**config.mk**
```make
export PLATFORM = asap7
export DESIGN_NAME = verilog_pattern_fill
export DESIGN_NICKNAME = d
export VERILOG_FILES = /design/src/rtl/verilog_pattern_fill.sv
export SDC_FILE = /design/constraint.sdc
export NUM_CORES = 1
export LEC_CHECK = 0
export ABC_AREA = 1
export ABC_CLOCK_PERIOD_IN_PS = 380
export BUFFER_PORTS_ARGS = -buffer_cell BUFx2_ASAP7_75t_R
export CAP_MARGIN = 20
export CORE_AREA = 1 1 39.8 40
export CORNER = TC
export DETAILED_ROUTE_END_ITERATION = 6
export DIE_AREA = 0 0 40.8 41
export GPL_TIMING_DRIVEN = 0
export SYNTH_ARGS = -nofsm -noshare
export SYNTH_HDL_FRONTEND = slang
export SYNTH_SLANG_ARGS = --single-unit
```
**constraint.sdc**
```tcl
# times in ps, capacitances in fF
create_clock -name clk -period 380 [get_ports clk]
set_clock_uncertainty 15 [all_clocks]
set_input_delay 38 -clock clk [delete_from_list [all_inputs] [get_ports clk]]
set_output_delay 38 -clock clk [all_outputs]
set_load 2 [all_outputs]
```
**src/rtl/verilog_pattern_fill.sv**
```systemverilog
// Pattern-fill stream source: emits N beats of a replicated 8/16/32-bit element,
// optionally stepping the element per beat and pacing itself on a discarded input stream.
module verilog_pattern_fill #(
    parameter int DataWidth  = 512,
    parameter int CountWidth = 16
) (
    input  logic                  clk,
    input  logic                  rst,
    output logic                  ext_data_i_ready,
    input  logic                  ext_data_i_valid,
    input  logic [DataWidth-1:0]  ext_data_i_bits,
    input  logic                  ext_data_o_ready,
    output logic                  ext_data_o_valid,
    output logic [DataWidth-1:0]  ext_data_o_bits,
    input  logic [31:0]           ext_csr_i_0,
    input  logic [31:0]           ext_csr_i_1,
    input  logic [31:0]           ext_csr_i_2,
    input  logic [31:0]           ext_csr_i_3,
    input  logic                  ext_start_i,
    output logic                  ext_busy_o,
    output logic [CountWidth-1:0] ext_beats_o
);

    typedef enum logic {IDLE, RUN} state_t;

    localparam logic [CountWidth-1:0] COUNT_ONE = CountWidth'(1);

    state_t                state_reg, state_next;
    logic [31:0]           cur_val_reg;
    logic [31:0]           step_reg;
    logic [CountWidth-1:0] count_reg;
    logic [CountWidth-1:0] beats_reg;
    logic [1:0]            size_reg;
    logic                  incr_reg;
    logic                  consume_reg;

    logic run;
    logic start_ok;
    logic transfer;
    logic last_beat;

    assign run       = (state_reg == RUN);
    assign start_ok  = (state_reg == IDLE) && ext_start_i;
    assign transfer  = ext_data_o_valid && ext_data_o_ready;
    assign last_beat = (beats_reg == (count_reg - COUNT_ONE));

    assign ext_data_o_valid = run && (!consume_reg || ext_data_i_valid);
    assign ext_data_i_ready = run && consume_reg && ext_data_o_ready;
    assign ext_busy_o       = run;
    assign ext_beats_o      = beats_reg;

    // Input payload and reserved CSR bits are intentionally ignored.
    logic unused_inputs;
    assign unused_inputs = ^{ext_data_i_bits, ext_csr_i_1[31:CountWidth], ext_csr_i_2[31:4]};

    always_ff @(posedge clk or posedge rst) begin
        if (rst) begin
            state_reg <= IDLE;
        end else begin
            state_reg <= state_next;
        end
    end

    always_comb begin
        state_next = state_reg;
        case (state_reg)
            IDLE: begin
                if (ext_start_i && (ext_csr_i_1[CountWidth-1:0] != '0)) begin
                    state_next = RUN;
                end
            end
            RUN: begin
                if (transfer && last_beat) begin
                    state_next = IDLE;
                end
            end
            default: state_next = IDLE;
        endcase
    end

    always_ff @(posedge clk or posedge rst) begin
        if (rst) begin
            cur_val_reg <= '0;
            step_reg    <= '0;
            count_reg   <= '0;
            beats_reg   <= '0;
            size_reg    <= '0;
            incr_reg    <= 1'b0;
            consume_reg <= 1'b0;
        end else if (start_ok) begin
            cur_val_reg <= ext_csr_i_0;
            step_reg    <= ext_csr_i_3;
            count_reg   <= ext_csr_i_1[CountWidth-1:0];
            size_reg    <= ext_csr_i_2[1:0];
            incr_reg    <= ext_csr_i_2[2];
            consume_reg <= ext_csr_i_2[3];
            beats_reg   <= '0;
        end else if (run && transfer) begin
            beats_reg <= beats_reg + COUNT_ONE;
            // Skip the step on the final beat so the bus keeps showing the last emitted element.
            if (incr_reg && !last_beat) begin
                cur_val_reg <= cur_val_reg + step_reg;
            end
        end
    end

    logic [DataWidth-1:0] rep8, rep16, rep32;

    for (genvar gi = 0; gi < DataWidth / 32; gi++) begin : g_rep
        assign rep32[gi*32 +: 32] = cur_val_reg;
        assign rep16[gi*32 +: 32] = {2{cur_val_reg[15:0]}};
        assign rep8[gi*32 +: 32]  = {4{cur_val_reg[7:0]}};
    end

    always_comb begin
        ext_data_o_bits = rep32;
        case (size_reg)
            2'd0:    ext_data_o_bits = rep8;
            2'd1:    ext_data_o_bits = rep16;
            default: ext_data_o_bits = rep32;
        endcase
    end

endmodule

```
== Yosys cells after proc, flatten, opt, wreduce, memory -nomap -nowiden ==
Cells that the tools add are included.
Word-level totals
  register bits: 101
  bits in latches: 0
  RAM bits: 0
  memory bits (read-only): 0
  output and inout bits: 531
  logic and storage cells: 40
  memories kept: 0
Operators by class
  add/subtract/negate cells: 3
  $mul: 0
  div/mod/pow operators: 0
  $lt $le $gt $ge: 0
  eq/ne operators: 2
  shift-type cells: 0
  mux-type cells: 9
  bitwise gates (word level): 1
  reductions and logical operators: 17
Operators with widths (number)
  $pmux W512 S2: 1
  $mux W32: 3
  $add A32 B32 Y32: 1
  $mux W16: 2
  $add A16 B1 Y16 const B: 1
  $eq A16 B16 Y1: 1
  $reduce_bool A16 Y1: 1
  $sub A16 B1 Y16 const B: 1
  $logic_and A1 B1 Y1: 9
  $reduce_bool A2 Y1: 2
  $eq A2 B1 Y1 const B: 1
  $logic_not A1 Y1: 2
  $logic_not A2 Y1: 1
  $mux W1: 2
  $pmux W1 S2: 1
  $reduce_and A2 Y1: 1
  $logic_or A1 B1 Y1: 1
  $not A1 Y1: 1

== Logic depth before layout (Yosys ltp) ==
Gate-level depths: netlist of run 1.
  depth after elaboration: 7
  mapped depth: 16
  depth with buffers taken out: 14

== Least setup slack after synthesis of run 1 ==
OpenSTA, ideal clock, no wires.
  kind: register to register
  start point: register count_reg[1]
  end point: register cur_val_reg[1]
  arrival time: 387.0 ps
  data required time: 341.4 ps
  path slack: -45.6 ps
  cell stages (with the launch flop): 15
  path buffers: 1
  clock period less this slack: 425.6 ps
  cells stage by stage: DFFASRHQNx1 > NAND2x2 > NOR2x2 > NAND3x2 > INVx2 > NAND2x1 > XOR2x2 > NAND2x1 > NOR2x1 > NAND2x1 > NOR2x1 > AOI21x1 > BUFx4f > NAND2x1 > NAND2x1
On the way
  cells in the longest elaborated chain, start to end: 6
RTL lines
  start, declared: RTL line 31  | logic [CountWidth-1:0] count_reg;
  start signal, assigned: RTL line 93  | count_reg <= ext_csr_i_1[CountWidth-1:0];
  $sub A16 B1 Y16: RTL line 45  | assign last_beat = (beats_reg == (count_reg - COUNT_ONE));
  $eq A16 B16 Y1: RTL line 45
  $logic_not A1 Y1: RTL line 101  | if (incr_reg && !last_beat) begin
  $logic_and A1 B1 Y1: RTL line 101
  $reduce_bool A2 Y1 (no line)
  $reduce_and A2 Y1 (no line)
  end signal, assigned: RTL line 91  | cur_val_reg <= ext_csr_i_0;
  end signal, assigned: RTL line 102  | cur_val_reg <= cur_val_reg + step_reg;
  end, declared: RTL line 29  | logic [31:0] cur_val_reg;
No other way between the ends.
A chain may end at the register's enable or synchronous reset.

== Final worst setup path of run 1 ==
  start point: register count_reg[0]
  end point: register cur_val_reg[22]
The elaborated chain is that of the path after synthesis.

==> results.tsv, run 1 <==
metric	value	unit
design_area	264	um2
synth_cell_types	33	
n_antenna_cell	0	
cp_common_cell	NAND2x1	
syn_avg_cell_area	0.104	um2
cts_buffers	9	
fin_crit	415	ps
drc	0	
yosysWarnings	1	
cp_max_fo	5	
seq_area_frac_synth	0.231	
pin_count	1176	
core	1510	um2
synth_area	166	um2
synth_most_common_cell	BUFx2	
whs_path_depth	3	
grt_max_degree	41	
ys.flop_type	DFFASRHQNx1	
yosys-top-cells-area	DFFASRHQNx1, BUFx2, NAND2x1	
fin_cells	2843	
nets	3124	
wl_per_cell	2.74	um
hpwl	6040	um
timing.rr.start	count_reg[0]	
slew_viol_final	0	
rsz0062_at_grt	true	
start_kind	flip-flop	
cp_slowest_cell	DFFASRHQNx1	
layout_setup_ws	-35.2	ps
synth-async-reset-ratio	1.00	
post_dp_cell_area	227	um2
routed_wl	7800	um
root_buffer	BUFx8	
worst_slew_pin_slew	120	ps
dieWidth	40.8	um
violations	negative setup slack	
leakage	0.241	uW
path_cells	NAND2x2 -> NOR2x2 -> NAND3x2 -> INVx2 -> NAND2x1 -> XOR2x2 -> NAND2x1 -> NOR2x1 -> NAND2x1 -> NOR2x1 -> AOI21x1 -> BUFx6f -> BUFx12f -> NAND2x1 -> NAND2x1	
drt_pass1_iterations	4	
synthTopCellsByCount	BUFx2, NAND2x1, INVx1, NOR2x1, DFFASRHQNx1	
die_h	41	um
vias_per_cell	5.83	
whs_endpoint	step_reg[18]	
critical_path_class	flip-flop to flip-flop	
initial_utilization	0.110	
finalHoldViolCount	0	
cpPeakStageDelay	79	ps
worstSkewPairLatency	61	ps
min_period_over_period	1.09	
path_clk_slew	22	ps
port_buffers	619	
max_freq	2410	MHz
drtIter0Drc	269	
ir_drop	0.00636	V
nFillCells	5986	
synth-seq-cells	101	
yosys.area.top_type	DFFASRHQNx1	
rrSetupSlack	-35	ps
setup_violations	74	
tns	-1259	ps
grt_pass1_wl	9670	um
hold_slack	1.07	ps
arrival	441	ps
run_status	complete, but fails checks	
cts_tree	done	
drive_gt1_frac	0.599	
overflow	0	
required	406	ps
crit_path_end_kind	flip-flop	
cap_viol_max_count	0	
ant_nets	0	
rows	144	
die_area	1670	um2
min_from	ext_csr_i_3[18]	
syn_inst	1594	
num_vias	16600	
cts_buffer_depth	2	
htree_levels	3	
final_util	0.175	
synth_top_area_frac	0.231	
worstReg2RegEnd	cur_val_reg[22]	
min_path_type	input pin to flip-flop	
maxSlewHeadroom	0.625	
first_global_vias	14400	
place.gp.congestion	0.580	
grt_use_total	0.0494	
placed_cells	2676	
syn_to_final_growth	59.0	%
worst_r2r_path_depth	15	
powerDensity	28800	nW/um2
cts_sinks	101	
worst max-delay path, delay by kind of cell, from the launching register on:
| kind | cells | cell delay [ps] |
|---|---|---|
| simple gates | 10 | 184 |
| flops | 1 | 79 |
| buf+inv | 3 | 62 |
| xor+xnor | 1 | 31 |
| compound gates | 1 | 16 |
metrics by stage:
step / setup WS (ps) / total power (uW)
2_1_floorplan: -45.4 / 4330
4_1_cts: -35.5 / 6590
3_5_place_dp: -98.9 / 6050
5_1_grt: -52.7 / 7920
6_report: -35.2 / 7610
3_3_place_gp: -93.2 / 6040
repair_timing:
action                                 in CTS  in global routing
setup endpoints to repair                 461                312
setup buffers                              53                 16
pin swaps                                  18                 11
endpoints found under the hold margin      83                 13
cloned                                      4                 12
hold buffers                               58                 10
resized for setup                         120                586
worst max-delay path by stage:
stage,startpoint,end,slack [ps],depth (start not counted)
after global routing,count_reg[0],cur_val_reg[6],-53,15
after detailed placement,count_reg[1],cur_val_reg[6],-99,14
after floorplan,count_reg[1],cur_val_reg[7],-45,14
after CTS,count_reg[0],cur_val_reg[28],-35,15
final,count_reg[0],cur_val_reg[22],-35,15
after global placement,count_reg[1],cur_val_reg[6],-93,14
report_power, final:
part           leakage, uW  total, uW  switching, uW  internal, uW
Sequential          0.0168        669            176           493
Clock              0.00303        225            126          98.1
Combinational        0.221       6710           3090          3630
cells in the final DEF, fill, tap and decap left out, types with 2 or more instances in the layout:
| cell | instances |
|---|---|
| BUFx3 | 106 |
| NOR3x1 | 7 |
| AND4x1 | 2 |
| XNOR2x2 | 10 |
| AOI21x1 | 49 |
| AO21x2 | 18 |
| CKINVDCx5p33 | 2 |
| AO32x1 | 4 |
| OR3x1 | 5 |
| OAI21x1 | 77 |
| OR5x1 | 2 |
| BUFx8 | 10 |
| TIEHIx1 | 101 |
| INVx1 | 156 |
| NAND3x1 | 12 |
| INVx4 | 3 |
| BUFx6f | 251 |
| AO21x1 | 81 |
| MAJx2 | 11 |
| OA21x2 | 19 |
| BUFx2 | 924 |
| NAND2x1 | 218 |
| BUFx4f | 2 |
| AND3x1 | 57 |
| XOR2x2 | 53 |
| NOR2x1 | 118 |
| INVx2 | 3 |
| BUFx12f | 8 |
| NOR2x2 | 17 |
| NAND2x2 | 9 |
| AO221x2 | 11 |
| AO22x1 | 2 |
| AND2x2 | 16 |
| INVx3 | 7 |
| OR4x1 | 2 |
| DFFASRHQNx1 | 101 |
kinds of logic after synthesis:
group,after synthesis,share of synthesized area
adder cells (fa/ha/maj),12,0.00992
flip-flops,101,0.231
XOR/XNOR,63,0.0609
other,1,0.000263
AO/OA/AOI/OAI,257,0.163
AND/OR/NAND/NOR,466,0.258
buffers and inverters,694,0.277
area by class of cell:
cell class / count / area (um2) / share of cell area
Inverter: 168 / 7.70 / 0.0292
Sequential cell: 101 / 38.3 / 0.145
Tap cell: 361 / 10.5 / 0.0399
Tie cell: 101 / 4.42 / 0.0167
Buffer: 525 / 46.6 / 0.177
Timing Repair Buffer: 768 / 69.7 / 0.264
Multi-Input combinational cell: 804 / 84.0 / 0.318
Clock inverter: 5 / 0.933 / 0.00354
Clock buffer: 10 / 1.75 / 0.00663
routing by layer:
layer,track usage,vias up,routed length (um)
M4,0.0256,235,1020
M1,-,6161,-
M2,0.114,8853,3110
M5,0.0154,2,424
M7,0,-,0
M3,0.0884,1315,3240
M6,0,2,0
Note: power is estimated with default switching activity, not from simulation.
==> inputs of run 2 (changes only) <==
--- a/config.mk
+++ b/config.mk
@@ -14,6 +14,7 @@
 export DETAILED_ROUTE_END_ITERATION = 6
 export DIE_AREA = 0 0 40.8 41
 export GPL_TIMING_DRIVEN = 0
+export PLACE_DENSITY_LB_ADDON = 0.25
 export SYNTH_ARGS = -nofsm -noshare
 export SYNTH_HDL_FRONTEND = slang
 export SYNTH_SLANG_ARGS = --single-unit
==> run 2 against run 1 <==
  * The run still ends with negative setup slack unresolved
  * First-iteration DRC count rose by 6.3%
  * Routed wire length is 2.9% higher
  * Final area shrank 1.4%
  * Sequential cell count is the same
  * Global-route usage up 0.22 points
  * Sequential power rose by 0.7%
  * Combinational power is 5.2% lower
  * Setup slack better by 2.1 ps
  * Worst hold slack better by 3.4 ps
  * Critical endpoint is now cur_val_reg[23]
  * Die area unchanged
  * Via count shrank 1.9%
  * Power decreased by 4.4%
==> results.tsv, run 2 (synthesis gave the netlist of run 1 again) <==
metric	value	unit
run_status	complete, but fails checks	
violations	negative setup slack	
crit_family	simple AND/OR/NAND/NOR gates	
required	406	ps
num_vias	16300	
cp_common_cell	NAND2x1	
final_util	0.173	
cts_sinks	101	
cp_slowest_cell	DFFASRHQNx1	
grt_pass1_wl	10000	um
dieWidth	40.8	um
rsz0062_at_grt	true	
routed_wl	8030	um
cts_buffer_depth	2	
cap_viol_max_count	0	
setup_violations	72	
worst_slew_pin_slew	118	ps
cpPeakStageDelay	74	ps
grt_use_total	0.0516	
leakage	0.231	uW
drt_pass1_iterations	4	
initial_utilization	0.110	
overflow	0	
max_freq	2420	MHz
ff_latch_area	38.3	um2
hpwl	6420	um
die_area	1670	um2
nFillCells	6391	
place.gp.congestion	0.568	
rows	144	
min_period_over_period	1.09	
first_global_vias	14100	
vias_per_cell	5.69	
path_clk_slew	23	ps
mostFrequentLayoutCells	BUFx2, NAND2x1, BUFx6f, INVx1, NOR2x1	
die_h	41	um
layout_setup_ws	-33.1	ps
htree_levels	3	
maxSlewHeadroom	0.630	
grt_max_degree	39	
ant_nets	0	
core	1510	um2
ir_drop	0.00483	V
wl_per_cell	2.81	um
path_cells	NAND2x2 -> NOR2x2 -> BUFx3 -> XOR2x2 -> XOR2x2 -> NAND2x1 -> NOR3x1 -> INVx1 -> NOR2x1 -> AOI21x1 -> BUFx6f -> BUFx12f -> NAND2x1 -> NAND2x1	
arrival	439	ps
nets	3137	
pin_count	1176	
slew_viol_final	0	
crit_path_end_kind	flip-flop	
final_common_cell	BUFx2	
syn_to_final_growth	56.7	%
tns	-963	ps
min_path_type	input pin to flip-flop	
finalHoldViolCount	0	
port_buffers	619	
cts_tree	done	
critical_path_class	flip-flop to flip-flop	
fin_crit	413	ps
n_antenna_cell	0	
drive_gt1_frac	0.602	
start_kind	flip-flop	
design_area	260	um2
worstSkewPairLatency	62	ps
cp_max_fo	10	
multi_input_area	84.3	um2
drc	0	
root_buffer	BUFx8	
drtIter0Drc	286	
powerDensity	28000	nW/um2
post_dp_cell_area	227	um2
path_buf_inv	4	
cts_buffers	9	
## run 2: cell count changes in the layout (fill, tap and decap cells not counted), moves of 2 or more
cell / change
AO21x2: +2
BUFx12f: +3
BUFx2: +102
BUFx3: -19
BUFx6f: -77
INVx3: -2
NAND2x1: +3
NAND2x2: -3
NOR2x1: -4
NOR2x2: +4
## run 2: worst min-delay path, cell delays in order
cell     delay, ps
BUFx2           16
NAND2x1         12
OAI21x1          9
NAND2x1         12
NAND2x1          8
## run 2: timing repair
action	4_1_cts	5_1_grt
gates resized for setup	84	442
setup endpoints to repair	522	213
pin swaps	18	4
setup buffers	46	25
gates cloned	3	10
hold buffers	76	5
endpoints found under the hold margin	81	5
## run 2: stage by stage
stage	instances	hold WS (ps)	total power, uW	worst slack, ps
after global placement	2674	47.0	6120	-102
after CTS	2817	0.253	6570	-36.9
after global routing	2857	1.69	7610	-49.6
after floorplan	1694	30.9	4330	-45.4
final	2857	4.50	7270	-33.1
after detailed placement	2676	48.2	6090	-99.8
## run 2: final timing paths
check | start | endpoint | slack, ps | depth (start not counted)
worst max-delay path | count_reg[3] | cur_val_reg[23] | -33 | 14
worst min-delay path | ext_csr_i_0[29] | cur_val_reg[29] | 5 | 5
worst max register to register | count_reg[3] | cur_val_reg[23] | -33 | 14
worst min register to register | ext_beats_o[2] | ext_beats_o[2] | 46 | 1
max in group asynchronous | rst | cur_val_reg[27] | 201 | 6
min in group asynchronous | rst | count_reg[15] | 15 | 4
## run 2: area by class of cell
| cell class | instances | area share |
|---|---|---|
| Clock buffer | 11 | 0.00751 |
| Timing Repair Buffer | 778 | 0.259 |
| Sequential cell | 101 | 0.147 |
| Clock inverter | 5 | 0.00370 |
| Multi-Input combinational cell | 806 | 0.324 |
| Buffer | 526 | 0.172 |
| Inverter | 168 | 0.0299 |
| Tie cell | 101 | 0.0170 |
| Tap cell | 361 | 0.0405 |
## run 2: power by group
| part | switching, uW | total (uW) | internal [uW] |
|---|---|---|---|
| clock network | 134 | 245 | 111 |
| registers | 181 | 674 | 493 |
| logic | 3020 | 6360 | 3340 |
| total | 3340 | 7270 | 3940 |
## run 2: layer usage
metal	global-route usage	routed length [um]	vias to the layer above
M1	-	-	6192
M2	0.117	3300	8729
M3	0.0938	3340	1007
M4	0.0277	892	321
M5	0.0155	488	4
M6	0	0	4
M7	0	0	-
==> inputs of run 3 (changes only) <==
--- a/config.mk
+++ b/config.mk
@@ -15,6 +15,7 @@
 export DIE_AREA = 0 0 40.8 41
 export GPL_TIMING_DRIVEN = 0
 export PLACE_DENSITY_LB_ADDON = 0.25
+export SKIP_CTS_REPAIR_TIMING = 1
 export SYNTH_ARGS = -nofsm -noshare
 export SYNTH_HDL_FRONTEND = slang
 export SYNTH_SLANG_ARGS = --single-unit
==> run 3 against run 2 <==
  * The run ends with negative hold slack, negative setup slack unresolved
  * Sequential share of layout area shrank 0.10 points
  * Final cell count increased by 0.18%
  * Maximum frequency shrank 3.2%
  * Setup slack worse by 14 ps
  * Largest cell class unchanged
  * Critical path depth grew 1
  * First-iteration DRC count fell by 9.4%
  * Critical path type unchanged
  * Via count increased by 0.59%
  * Count of clock-buffer cells in the layout did not move
  * Combinational power increased by 3%
  * Global-route usage is 0.089 points lower
  * Register-to-register slack lost 14 ps
  * Sequential cell count unchanged
==> results.tsv, run 3 (synthesis gave the netlist of run 1 again) <==
metric	value	unit
run_status	complete, but fails checks	
violations	negative hold slack, negative setup slack	
vias_per_cell	5.71	
power	7470	uW
worst_slew_pin_slew	112	ps
rsz0062_at_grt	true	
critical_path_class	flip-flop to flip-flop	
grt_max_degree	39	
min_period_over_period	1.12	
syn_to_final_growth	57.8	%
n_antenna_cell	0	
tns	-2896	ps
cts_sinks	101	
grt_use_total	0.0507	
path_clk_slew	21	ps
worst_r2r_path_depth	15	
required	406	ps
rows	144	
wl_per_cell	2.87	um
placed_cells	2676	
grt_pass1_wl	9820	um
multi_input_area	84.9	um2
wl_m2	3350	um
combPwrFrac	0.878	
drive_gt1_frac	0.599	
dieWidth	40.8	um
fin_cells	2862	
route.m4.wl	899	um
core	1510	um2
min_path_type	input pin to flip-flop	
whs_path_depth	3	
finalHoldViolCount	1	
post_dp_cell_area	227	um2
ant_nets	0	
p_int	4090	uW
mostFrequentLayoutCells	BUFx2, BUFx3, NAND2x1, BUFx6f, INVx1	
nets	3142	
layout_setup_ws	-46.8	ps
route.m3.wl	3480	um
max_freq	2340	MHz
die_h	41	um
ff_latch_area	38.3	um2
root_buffer	BUFx8	
place.gp.congestion	0.568	
p_clk_frac	0.033	
cap_viol_max_count	0	
initial_utilization	0.110	
arrival	453	ps
cts_tree	done	
slew_viol_final	0	
powerDensity	28500	nW/um2
p_switching	3380	uW
setup_violations	177	
cp_max_fo	7	
hpwl	6420	um
nFillCells	6437	
final_common_cell	BUFx2	
num_vias	16400	
maxSlewHeadroom	0.649	
overflow	0	
leakage	0.236	uW
start_kind	flip-flop	
port_buffers	619	
first_global_vias	13500	
fin_crit	427	ps
drtIter0Drc	259	
cts_buffers	9	
pin_count	1176	
routed_wl	8210	um
htree_levels	3	
ir_drop	0.00742	V
p_sw_frac	0.452	
design_area	262	um2
worstSkewPairLatency	64	ps
drt_pass1_iterations	4	
crit_path_end_kind	flip-flop	
sequentialPowerShare	0.090	
cts_buffer_depth	2	
die_area	1670	um2
hold_slack	-1.32	ps
drc	0	
run 3: routing by layer:
metal  vias up  share of wire  track usage
M1        6226              -            -
M2        8763           0.41        0.113
M3        1036           0.42       0.0888
M4         328           0.11       0.0305
M5           0          0.058       0.0184
M6           0              0            0
M7           -              0            0
run 3: layout make-up:
class                      count  share of cell area
tap                          361              0.0402
tie                          101              0.0169
clock inverter                 5             0.00367
clock buffer                  11             0.00746
sequential                   101               0.146
inverter                     168              0.0298
timing repair buffer         774               0.269
multi-input combinational    815               0.324
buffer                       526               0.162
run 3: worst max-delay path, stage by stage, from the launching register on:
cell,delay [ps]
DFFASRHQNx1,78
NAND2x2,29
NOR2x2,28
NAND3x2,37
INVx2,15
NAND2x1,13
XOR2x2,31
NAND2x1,12
NOR2x1,16
NAND2x1,16
NOR2x1,17
AOI21x1,18
BUFx6f,25
BUFx12f,22
NAND2x1,11
NAND2x1,11
run 3: worst paths after layout:
path | startpoint | endpoint | slack (ps)
max in group asynchronous | rst | cur_val_reg[27] | 201
setup / recovery | count_reg[1] | cur_val_reg[22] | -47
hold reg to reg | ext_beats_o[2] | ext_beats_o[2] | 46
hold / removal | ext_csr_i_3[20] | step_reg[20] | -1
min in group asynchronous | rst | count_reg[15] | 15
setup reg to reg | count_reg[1] | cur_val_reg[22] | -47
run 3: metrics by stage:
stage / worst slack, ps / util
2_1_floorplan: -45.4 / -
3_3_place_gp: -102 / 0.150
3_5_place_dp: -99.8 / 0.151
4_1_cts: -134 / 0.152
5_1_grt: -62.1 / 0.174
6_report: -46.8 / 0.174
run 3: power by group through the flow:
stage | Sequential (uW) | Combinational (uW) | Clock, uW
3_5_place_dp | 697 | 5390 | 0
6_report | 669 | 6550 | 245
5_1_grt | 682 | 6850 | 261
4_1_cts | 689 | 5410 | 251
2_1_floorplan | 660 | 3670 | 0
3_3_place_gp | 700 | 5420 | 0
